[config.mk]
export PLATFORM = ihp-sg13g2
export DESIGN_NAME = serial_frame_tx_flat
export DESIGN_NICKNAME = d
export VERILOG_FILES = /design/src/rtl/serial_frame_tx_pkg.sv /design/src/rtl/serial_frame_tx_if.sv /design/src/rtl/serial_frame_tx_shreg.sv /design/src/rtl/serial_frame_tx.sv /design/src/flat_wrapper.sv
export SDC_FILE = /design/constraint.sdc
export NUM_CORES = 1
export LEC_CHECK = 0
export ABC_AREA = 1
export BUFFER_PORTS_ARGS = -buffer_cell sg13g2_buf_2
export CAP_MARGIN = 20
export CORE_MARGIN = 25
export CORE_UTILIZATION = 52
export CTS_BUF_LIST = sg13g2_buf_16
export DETAILED_ROUTE_END_ITERATION = 8
export GPL_ROUTABILITY_DRIVEN = 0
export PLACE_DENSITY = 0.87
export SKIP_CTS_REPAIR_TIMING = 1
export SLEW_MARGIN = 20
export SYNTH_ARGS = -nofsm -noshare
export SYNTH_HDL_FRONTEND = slang
export SYNTH_SLANG_ARGS = --single-unit
[constraint.sdc]
create_clock -name clk -period 1.2 [get_ports clk]
set_clock_uncertainty 0.15 [all_clocks]
set_input_delay 0.06 -clock clk [delete_from_list [all_inputs] [get_ports clk]]
set_output_delay 0.06 -clock clk [all_outputs]
set_load 0.05 [all_outputs]
[src/rtl/serial_frame_tx_pkg.sv]
// Shared field widths, line idle level and transmitter state encoding.
// Also consumed by the downstream receiver datapath, so keep encodings stable.
package serial_frame_tx_pkg;

    localparam int PORT_W = 2;
    localparam int LEN_W  = 4;
    localparam int DATA_W = 15;

    localparam logic IDLE_LEVEL = 1'b1;

    typedef enum logic [2:0] {
        IDLE  = 3'd0,
        START = 3'd1,
        PORT  = 3'd2,
        LEN   = 3'd3,
        DATA  = 3'd4,
        FIN   = 3'd5
    } tx_state_t;

endpackage

[src/rtl/serial_frame_tx_if.sv]
// Request/status bundle between a frame source and the serial transmitter.
// The transmitter takes the slave view; the requester drives through master.
interface serial_frame_tx_if;
    import serial_frame_tx_pkg::*;

    logic              clkEn;
    logic              start;
    logic [PORT_W-1:0] portNum;
    logic [LEN_W-1:0]  dataLen;
    logic [DATA_W-1:0] dataIn;
    logic              serOut;
    logic              busy;
    logic              done;
    logic [LEN_W-1:0]  bitsLeft;

    modport slave (
        input  clkEn, start, portNum, dataLen, dataIn,
        output serOut, busy, done, bitsLeft
    );

    modport master (
        output clkEn, start, portNum, dataLen, dataIn,
        input  serOut, busy, done, bitsLeft
    );

endinterface

[src/rtl/serial_frame_tx_shreg.sv]
// frame_shreg: parallel-load, enable-gated shift register; o_head is the next bit to send.
// Zeros fill behind the shifted bits; load wins over shift, reset wins over both.
module frame_shreg #(
    parameter int WIDTH     = 4,
    parameter bit MSB_FIRST = 1'b1
) (
    input  logic             clk,
    input  logic             rst,
    input  logic             i_load,
    input  logic [WIDTH-1:0] i_load_dat,
    input  logic             i_shift,
    output logic             o_head
);

    logic [WIDTH-1:0] r_q;

    always_ff @(posedge clk) begin
        if (rst) begin
            r_q <= '0;
        end else if (i_load) begin
            r_q <= i_load_dat;
        end else if (i_shift) begin
            if (MSB_FIRST) begin
                r_q <= {r_q[WIDTH-2:0], 1'b0};
            end else begin
                r_q <= {1'b0, r_q[WIDTH-1:1]};
            end
        end
    end

    assign o_head = MSB_FIRST ? r_q[WIDTH-1] : r_q[0];

endmodule

[src/rtl/serial_frame_tx.sv]
// Serial frame transmitter: start bit, port (MSB first), length (MSB first), payload (LSB first).
// One bit per clkEn edge; the done pulse in FIN is one plain clk wide and ignores clkEn.
module serial_frame_tx
    import serial_frame_tx_pkg::*;
(
    input  logic             clk,
    input  logic             rst,
    serial_frame_tx_if.slave bus
);

    tx_state_t        r_state;
    logic [1:0]       r_cnt;
    logic [LEN_W-1:0] r_len;
    logic             r_ser;
    logic             r_busy;
    logic             r_done;
    logic [LEN_W-1:0] r_bits;

    logic w_en;
    logic w_accept;
    logic w_port_head;
    logic w_len_head;
    logic w_data_head;
    logic w_port_sh;
    logic w_len_sh;
    logic w_data_sh;

    assign w_en     = bus.clkEn;
    assign w_accept = (r_state == IDLE) && w_en && bus.start;

    // Each field register shifts on the same edge that puts its head bit on the line.
    assign w_port_sh = w_en && ((r_state == START) || (r_state == PORT && r_cnt != 2'd0));
    assign w_len_sh  = w_en && ((r_state == PORT && r_cnt == 2'd0) ||
                                (r_state == LEN && r_cnt != 2'd0));
    assign w_data_sh = w_en && ((r_state == LEN && r_cnt == 2'd0 && r_len != '0) ||
                                (r_state == DATA && r_bits != 4'd1));

    frame_shreg #(.WIDTH(PORT_W), .MSB_FIRST(1'b1)) u_port_sr (
        .clk        (clk),
        .rst        (rst),
        .i_load     (w_accept),
        .i_load_dat (bus.portNum),
        .i_shift    (w_port_sh),
        .o_head     (w_port_head)
    );

    frame_shreg #(.WIDTH(LEN_W), .MSB_FIRST(1'b1)) u_len_sr (
        .clk        (clk),
        .rst        (rst),
        .i_load     (w_accept),
        .i_load_dat (bus.dataLen),
        .i_shift    (w_len_sh),
        .o_head     (w_len_head)
    );

    frame_shreg #(.WIDTH(DATA_W), .MSB_FIRST(1'b0)) u_data_sr (
        .clk        (clk),
        .rst        (rst),
        .i_load     (w_accept),
        .i_load_dat (bus.dataIn),
        .i_shift    (w_data_sh),
        .o_head     (w_data_head)
    );

    always_ff @(posedge clk) begin
        if (rst) begin
            r_state <= IDLE;
            r_cnt   <= 2'd0;
            r_len   <= '0;
            r_ser   <= IDLE_LEVEL;
            r_busy  <= 1'b0;
            r_done  <= 1'b0;
            r_bits  <= '0;
        end else begin
            r_done <= 1'b0;
            case (r_state)
                IDLE: begin
                    if (w_accept) begin
                        r_state <= START;
                        r_len   <= bus.dataLen;
                        r_ser   <= 1'b0;
                        r_busy  <= 1'b1;
                    end
                end
                START: begin
                    if (w_en) begin
                        r_state <= PORT;
                        r_cnt   <= 2'(PORT_W - 1);
                        r_ser   <= w_port_head;
                    end
                end
                PORT: begin
                    if (w_en) begin
                        if (r_cnt != 2'd0) begin
                            r_cnt <= r_cnt - 2'd1;
                            r_ser <= w_port_head;
                        end else begin
                            r_state <= LEN;
                            r_cnt   <= 2'(LEN_W - 1);
                            r_ser   <= w_len_head;
                        end
                    end
                end
                LEN: begin
                    if (w_en) begin
                        if (r_cnt != 2'd0) begin
                            r_cnt <= r_cnt - 2'd1;
                            r_ser <= w_len_head;
                        end else if (r_len != '0) begin
                            r_state <= DATA;
                            r_ser   <= w_data_head;
                            r_bits  <= r_len;
                        end else begin
                            r_state <= FIN;
                            r_ser   <= IDLE_LEVEL;
                            r_busy  <= 1'b0;
                            r_done  <= 1'b1;
                        end
                    end
                end
                DATA: begin
                    if (w_en) begin
                        r_bits <= r_bits - 4'd1;
                        if (r_bits == 4'd1) begin
                            r_state <= FIN;
                            r_ser   <= IDLE_LEVEL;
                            r_busy  <= 1'b0;
                            r_done  <= 1'b1;
                        end else begin
                            r_ser <= w_data_head;
                        end
                    end
                end
                FIN: begin
                    r_state <= IDLE;
                end
                default: begin
                    r_state <= IDLE;
                end
            endcase
        end
    end

    assign bus.serOut   = r_ser;
    assign bus.busy     = r_busy;
    assign bus.done     = r_done;
    assign bus.bitsLeft = r_bits;

endmodule

[src/flat_wrapper.sv]
// flat-port wrapper written by rule: the top's interface ports become plain ports
module serial_frame_tx_flat import serial_frame_tx_pkg::*;
  (clk, rst, bus_clkEn, bus_start, bus_portNum, bus_dataLen, bus_dataIn, bus_serOut, bus_busy, bus_done, bus_bitsLeft);
  serial_frame_tx_if bus_i ();
  input  logic clk;
  input  logic rst;
  input wire logic [$bits(bus_i.clkEn)-1:0] bus_clkEn;
  input wire logic [$bits(bus_i.start)-1:0] bus_start;
  input wire logic [$bits(bus_i.portNum)-1:0] bus_portNum;
  input wire logic [$bits(bus_i.dataLen)-1:0] bus_dataLen;
  input wire logic [$bits(bus_i.dataIn)-1:0] bus_dataIn;
  output wire logic [$bits(bus_i.serOut)-1:0] bus_serOut;
  output wire logic [$bits(bus_i.busy)-1:0] bus_busy;
  output wire logic [$bits(bus_i.done)-1:0] bus_done;
  output wire logic [$bits(bus_i.bitsLeft)-1:0] bus_bitsLeft;
  assign bus_i.clkEn = bus_clkEn;
  assign bus_i.start = bus_start;
  assign bus_i.portNum = bus_portNum;
  assign bus_i.dataLen = bus_dataLen;
  assign bus_i.dataIn = bus_dataIn;
  assign bus_serOut = bus_i.serOut;
  assign bus_busy = bus_i.busy;
  assign bus_done = bus_i.done;
  assign bus_bitsLeft = bus_i.bitsLeft;
  serial_frame_tx u_core (.clk(clk), .rst(rst), .bus(bus_i));
endmodule
==> results by stage, run 1 <==
Outcome:
- The flow ran to the end, but the final reports show violations.
- The final reports fail on negative setup slack.

Global route:
- The number of antenna violations at the first check in global routing came to 0.
- Entering global routing, the biggest net connects 9 pins.
- The via count of the first global-routing pass came to between 2,000 and 2,500.
- In the global route stage, overall resource usage came out at roughly 6.3%.
- The total grt overflow is 0.
- The first global-routing pass estimated roughly 14,000 um of wire.

Flow run:
- The number of maximum-capacitance constraint violations is 0.

Finish:
- After routing the design area is 5873 um2.
- The utilization after layout is between 70% and 80%.
- The filler cell count in the final layout is 296.
- The post-synthesis to final-layout area growth is 42.72%.
- The number of diodes added for antenna fixing is 0.
- The share of cells above drive strength 1 is between 20 and 30%.
- The final layout net count is 479.
- Excluding fillers, the count of instances in the completed layout stands at 459.

Floorplan:
- The starting utilization of the core area is about 54%.
- The vertical die dimension is 139.0 um.
- The tap cell count is 0.
- The number of core rows is 23.
- The count of pins on the block boundary is 32.
- The core area is around 7700 um2.
- The full die area is 19,310 um2.
- The overall die width is 139.0 um.

Routing:
- The detailed router placed between 2,000 and 3,000 vias in this run.
- The total length of routed Metal4 wires is 1530 um.
- The post-detailed-routing wire length is 11,630 um.
- The number of nets with antenna violations after routing is 0.
- For this run, the detailed router's first-pass iteration total came to 5.
- After detailed routing, the number of remaining DRC violations is 0.
- The initial detailed-routing violation count is 303.
- Wire segments on Metal3 add up to around 4300 um in the final route.
- For this block, wires on Metal2 add up to 5745 um.
- The vias per cell is 6.124.
- The per-cell routed wire length is 25.33 um.

Timing:
- The clock period minus worst slack is between 1 and 1.5 ns.
- The final number of hold-violating endpoints is 0.
- After layout, the worst path uses 116.6% of the clock period.
- The max-fanout violation count was 0.
- At the pin with the least slew margin, the transition time is 0.1988 ns.
- The fmax is 0.7144 GHz.
- The number of pins exceeding their max-slew limit in the final report came to 0.
- Once routing completed, OpenROAD measured the worst setup slack at -0.1998 ns.
- The worst max-slew margin expressed relative to the limit is ~92%.
- The worst hold slack is 0.03048 ns.
- The final count of negative-setup-slack endpoints is 35.
- Setup repair after global routing could not meet its margin everywhere.

Yosys:
- The synthesized design spends more area on one cell type than any other, namely dfrbpq_1.
- The number of synthesis warnings is 1.
- Synthesis produced roughly 310 cells.
- Yosys instantiated no cell more often than nand2_1.
- The synthesized netlist occupies a cell area of 4115 um2.
- Summing the areas of all compound-gate instances in the mapped netlist gives roughly a tenth of the synthesized area.
- The flip-flop and latch count after synthesis is 37.
- The share of synthesized area in the top cell type comes to ~44%.
- After synthesis, the largest family of logic cells by area is simple AND/OR/NAND/NOR gates.
- The number of different library cells in the post-synthesis netlist is 26.
- By area the synthesized netlist is led by dfrbpq_1, nand2_1, nor2_1.
- A synthesized cell averages 13.11 um2.
- The share of the synthesized netlist area taken by xor and xnor gates is 0.7055%.
- The share of the Yosys chip area taken by registers is 44.05%.
- The simple logic cell fraction of the synthesized area is 37.39%.
- Multiplexer cells account for 0.4409% of the synthesized area.
- Sorting the synthesized cells by how often they occur yields nand2_1, nor2_1, dfrbpq_1.
- The primary flip-flop cell chosen by synthesis mapping is dfrbpq_1.

Place:
- The final HPWL from detailed placement is 6691 um.
- The count of input and output buffers is 31.
- Including well taps, the total number of placed cells is 429.
- After detailed placement, the total cell area comes to 5064 um2.

CTS:
- The clock root buffer is buf_16.
- The clock network latency to the later pin of the worst-skew pair is 0.16 ns.
- The clock net in this run drives a total of 37 sinks.
- The level count of the clock H-tree is 3.
- The clock-pin transition on the worst setup and hold timing paths is 0.02 ns.
- TritonCTS built the clock tree.
- The deepest clock path buffer count is 2.
- The number of buffers inserted during clock tree synthesis is 9.

Critical path:
- The signal on the critical path passes through inv_4 > buf_1 > nand2_1 > nor2_2 > nand2_1 > nand2_2 > nand2_2 > o21ai_1 > nor2_1 > nor2_1.
- Data on the critical path is required at its endpoint by 1.09 ns.
- Among cell families on the critical path, the largest total delay comes from simple AND/OR/NAND/NOR gates.
- The cell with the biggest individual delay on the critical path is dfrbpq_2.
- The critical path is of the reg -> reg type.
- The kind of capture point of the worst setup path is a register.
- For the worst setup path, the data arrival time is 1.29 ns.
- The largest fanout on the critical path is 4.
- The worst setup path is launched from a register.
- The worst path buffer plus inverter count is 2.
- The largest single stage delay on the critical path is 0.19 ns.

Power:
- The cell leakage power is 165.6 nW.
- IR analysis of the VDD net gives a maximum drop of approximately 15 mV.
- For this design the ratio of total power to cell area is 1064 nW/um2.

Min path:
- The class of the most critical hold timing path is in -> reg.
-- cell usage in the layout, fill, tap and decap left out, drive strengths merged --
cell type	count
buf	107
nand2	88
nor2	47
tiehi	37
dfrbpq	37
inv	37
a21oi	36
nand3	28
nor2b	16
o21ai	8
dlygate4sd3	6
nand2b	4
nor3	4
nor4	1
xor2	1
xnor2	1
mux2	1
-- logic make-up (layout without fill, tap and decap cells) --
logic type                Yosys count  after routing
AOI/OAI and AO/OA                  44             44
muxes                               1              1
DFF                                37             37
buffers and inverters              41            150
and+or+nand+nor                   188            188
other                               1             37
xor gates and xnor gates            2              2
-- metal layers --
layer / GRT usage (%) / share of wire (%) / vias up
Metal5: 0 / 0.086 / -
Metal4: 0.1174 / 13 / 2
Metal3: 9.005 / 37 / 221
Metal2: 17.14 / 49 / 1313
Metal1: - / - / 1275
-- report_power, final --
group | switching, W | internal [W]
clock network | 0.000453 | 0.00111
registers | 0.000105 | 0.00210
logic | 0.00150 | 0.000985
total | 0.00206 | 0.00419
-- final timing paths --
check	from	to	slack [ns]	depth (start not counted)
setup / recovery	u_core.r_state[2]	u_core.u_len_sr.r_q[1]	-0.20	10
hold / removal	bus_dataIn[4]	u_core.u_data_sr.r_q[4]	0.03	5
setup reg to reg	u_core.r_state[2]	u_core.u_len_sr.r_q[1]	-0.20	10
hold reg to reg	u_core.bus.busy	u_core.bus.busy	0.17	2
-- final cells by class --
class                           count  area, um2  share of cell area (%)
Clock buffer                        9      408.2                   6.951
Inverter                           30      185.1                   3.151
Clock inverter                      7      38.10                  0.6487
Sequential cell                    37       1822                   31.02
Tie cell                           37      268.5                   4.572
Multi-Input combinational cell    235       2114                   35.99
Timing Repair Buffer              104       1038                   17.67
-- registers in the layout, indices dropped and copies added, names as in the netlist --
signal,cells
u_core.bus.serOut,1
u_core.u_data_sr.r_q,15
u_core.r_state,3
u_core.r_cnt,2
u_core.bus.bitsLeft,4
u_core.bus.busy,1
u_core.bus.done,1
u_core.u_port_sr.r_q,2
u_core.r_len,4
u_core.u_len_sr.r_q,4
-- tightest hold or removal path, cell delays in order --
cell     delay [ns]
buf_2          0.06
a21oi_2        0.07
nand2_2        0.05
nand2_1        0.04
nor2_1         0.03
-- metrics by stage --
step / total power [W] / setup WS [ns] / setup TNS [ns]
after floorplan: 0.003547 / 0.002832 / 0
after global placement: 0.004126 / -0.02646 / -0.09765
after detailed placement: 0.004218 / -0.09137 / -1.191
after CTS: 0.005808 / -0.1192 / -1.971
after global routing: 0.006517 / -0.2530 / -5.749
final: 0.006251 / -0.1998 / -3.567
No activity file was read; power rests on OpenSTA's default activity.
==> run 2, diff against run 1 <==
--- a/config.mk
+++ b/config.mk
@@ -5,15 +5,14 @@
 export SDC_FILE = /design/constraint.sdc
 export NUM_CORES = 1
 export LEC_CHECK = 0
-export ABC_AREA = 1
 export BUFFER_PORTS_ARGS = -buffer_cell sg13g2_buf_2
 export CAP_MARGIN = 20
 export CORE_MARGIN = 25
-export CORE_UTILIZATION = 52
+export CORE_UTILIZATION = 53
 export CTS_BUF_LIST = sg13g2_buf_16
 export DETAILED_ROUTE_END_ITERATION = 8
 export GPL_ROUTABILITY_DRIVEN = 0
-export PLACE_DENSITY = 0.87
+export PLACE_DENSITY = 0.88
 export SKIP_CTS_REPAIR_TIMING = 1
 export SLEW_MARGIN = 20
 export SYNTH_ARGS = -nofsm -noshare
==> run 2 against run 1 <==
  * The run still ends with negative setup slack unresolved
  * Final cell count decreased by 6.1%
  * Non-clock buffer count increased by 18
  * Register-to-register slack improved by 0.10 ns
  * Area after synthesis increased by 0.62%
  * Routed wire length increased by 5.5%
  * Die area decreased by 0.83%
  * Largest cell class unchanged
  * Largest power group is now registers
  * Highest routed layer unchanged
==> results by stage, run 2 <==
Critical path:
- The worst setup path is launched from a register.
- The required time of the worst setup path is 1.08 ns.
- The data arrival time of the critical path is 1.18 ns.
- For this run, the slowest stage of the critical path takes 0.21 ns.
- Of all nets on the critical path, the largest fanout is 6.
- The critical path is of the reg -> reg type.
- The kind of capture point of the worst setup path is a register.
- Traced cell by cell, the critical path runs through nand3b_1 > nor3_2 > a21oi_2 > buf_2 > o21ai_1 > nand3_1.
- The slowest stage of the critical path belongs to the cell dfrbpq_2.

CTS:
- Counting along the longest clock path gives a buffer depth of 2.
- The clock-pin transition on the worst setup and hold timing paths is 0.02 ns.
- The clock network latency to the later pin of the worst-skew pair is 0.16 ns.
- Clock tree synthesis found a total of 37 sinks.
- Clock tree synthesis inserted a total of 9 buffers.
- The clock root buffer is buf_16.
- The CTS tree is built.
- In this run the number of H-tree levels came out at 3.

Yosys:
- Synthesis handed over a netlist of 281 instances.
- Sorting the synthesized cells by area gives the leading types as dfrbpq_1, nand3_1, o21ai_1.
- For this run, the leading register cell type out of synthesis is dfrbpq_1.
- The flip-flop and latch count after synthesis is 37.
- The number of synthesis warnings is 1.
- The top cell type by total area after synthesis is dfrbpq_1.
- Among all cell types in the netlist, the one instantiated most often is nand3_1.
- The commonest cells after synthesis are nand3_1, dfrbpq_1, o21ai_1.
- After synthesis, the netlist uses 34 different library cells.
- The top cell type's share of synthesized area is between 40% and 50%.
- For this run, the register share of the synthesized area comes to a little over two fifths.
- The combined area of all synthesized cells is 4140 um2.
- The per-instance average area after synthesis is 14.73 um2.

Timing:
- Setup repair after global routing could not meet its margin everywhere.
- The fmax is 0.7699 GHz.
- The transition time at the pin with the least slew margin is approximately 0.24 ns.
- The max-fanout violation count is 0.
- The clock period minus worst slack is between 1 and 1.5 ns.
- The worst max-slew margin expressed relative to the limit is 90.40%.
- The final number of hold-violating endpoints is 0.
- The setup slack after layout is -0.09884 ns.
- Setup violations remaining at the end of the flow were counted as 23.
- The final cycle utilization of the critical path is 108.2%.
- The number of pins exceeding their max-slew limit in the final report is 0.

Power:
- The maximum ir drop on the vdd rail is 16.32 mV.
- The sequential power share is 47.1%.
- The clock network accounts for 41.1% of the total power.
- The ratio of total power to cell area is just over 600 nW/um2.
- The internal power is 0.003058 W.
- Net switching is 18.99% of the power.
- Combinational cells account for about an eighth of the total power.
- For this design the total switching power over the nets is 0.0007172 W.
- The analysis attributes to cell leakage a power of approximately 140 nW.

Floorplan:
- The full die area is around 19,000 um2.
- The die is around 140 um wide.
- During tapcell insertion the tool placed 0 well taps.
- Row generation in the floorplan step produced 22 rows.
- Pin placement for this block handled 32 I/O pins.
- The starting utilization of the core area is between 50 and 60%.
- In this run the standard cell core region covers 7305 um2.
- Measured along the y axis, the die boundary spans 138.4 um.

Routing:
- The overall via count from detail_route is 2,843.
- The post-detailed-routing wire length is 12,270 um.
- In the routed design, unresolved DRC markers number 0.
- The vias per cell is 6.596.
- The number of nets with antenna violations after routing is 0.
- The per-cell routed wire length is 28.47 um.
- After the first detailed-routing iteration, the DRC count stood at 353.
- The first detailed-routing pass took 4 iterations.

Global route:
- The total overflow left after global routing is 0.
- The number of antenna violations at the first check in global routing was 0.
- The first global-routing pass estimated 14,100 um of wire.
- For this run, the total global-route usage over all layers was measured as 6.489%.
- Entering global routing, the biggest net connects 9 pins.
- The via count of the first global-routing pass is 2,303.

Outcome:
- The checks that failed: negative setup slack.
- The flow ran to the end, but the final reports show violations.

Finish:
- The register with the most flip-flops in the layout has 15 of them.
- The repair_antennas step left the layout with diodes totalling 0.
- Leaving out fill and tap cells, the most frequent cell in the layout is nand3_1.
- The final layout net count is 451.
- The filler cell count in the final layout is 245.
- The utilization after layout is a little over four fifths.
- The share of cells above drive strength 1 is 22.74%.
- The final instance count without filler cells is 431.
- The register ranked first by flip-flop count is u_core.u_data_sr.r_q.
- The post-synthesis to final-layout area growth is 46.80%.
- In the layout the commonest cells are nand3_1, buf_1, buf_2, tiehi.

Flow run:
- The number of maximum-capacitance constraint violations is 0.

Place:
- The final HPWL from detailed placement is 6889 um.
- OpenSTA, run right after detailed placement, puts the worst setup slack at -0.04817 ns.
- In this run, placement finished with an instance count of 385.
- Port buffering added 31 buffers.

Min path:
- The path class of the tightest hold or removal check is in -> reg.
==> run 2: worst max-delay path: cells and delay by family (launching register included) <==
family          cells  cell delay (ns)
flops               1             0.21
buf+inv             1             0.14
compound gates      2             0.19
simple gates        3             0.48
==> run 2: final cells by class <==
class / instances / area, um2 / area share, %
clock buffer: 9 / 408.2 / 6.716
clock inverter: 7 / 38.10 / 0.6269
inverter: 10 / 61.69 / 1.015
multi-input combinational: 209 / 2119 / 34.87
sequential: 37 / 1822 / 29.97
tie: 37 / 268.5 / 4.418
timing repair buffer: 122 / 1361 / 22.39
==> run 2: power groups by stage <==
stage,Clock (W),Sequential [W],Combinational (W)
2_1_floorplan,0,0.00179,0.000183
3_3_place_gp,0,0.00178,0.000291
3_5_place_dp,0,0.00178,0.000302
4_1_cts,0.00155,0.00177,0.000309
5_1_grt,0.00162,0.00178,0.000473
6_report,0.00155,0.00178,0.000443
==> run 2: path summary, 6_finish.rpt <==
path / startpoint / endpoint / slack, ns / depth (start not counted)
hold reg to reg: u_core.u_port_sr.r_q[0] / u_core.u_port_sr.r_q[0] / 0.16 / 2
hold / removal: bus_clkEn / u_core.r_state[1] / 0.02 / 3
setup / recovery: u_core.r_state[2] / u_core.u_data_sr.r_q[0] / -0.1 / 6
setup reg to reg: u_core.r_state[2] / u_core.u_data_sr.r_q[0] / -0.1 / 6
==> run 2: cells by family after synthesis <==
group / count (synthesis) / synth area share, %
AND/OR/NAND/NOR: 138 / 32.08
AO/OA/AOI/OAI: 70 / 16.34
flip-flops: 37 / 43.78
buffers and inverters: 34 / 7.187
multiplexers: 1 / 0.4382
other: 1 / 0.1753
==> run 2: layer usage <==
layer   vias up  GRT usage [%]  wire, um
Metal1     1285              -         -
Metal2     1336          16.57      6100
Metal3      220          9.394      4534
Metal4        2         0.9140      1627
Metal5        -              0         7
==> run 2: per-stage QoR <==
step / TNS (ns) / instance area [um2] / hold WS, ns / total power [W]
floorplan: 0 / 4418 / 0.01576 / 0.001973
global placement: 0 / 4962 / 0.08563 / 0.002072
detailed placement: -0.3317 / 4962 / 0.08809 / 0.002085
CTS: -2.541 / 5409 / -0.09086 / 0.003630
global route: -3.165 / 6078 / 0.02709 / 0.003872
finish: -1.257 / 6078 / 0.02080 / 0.003776
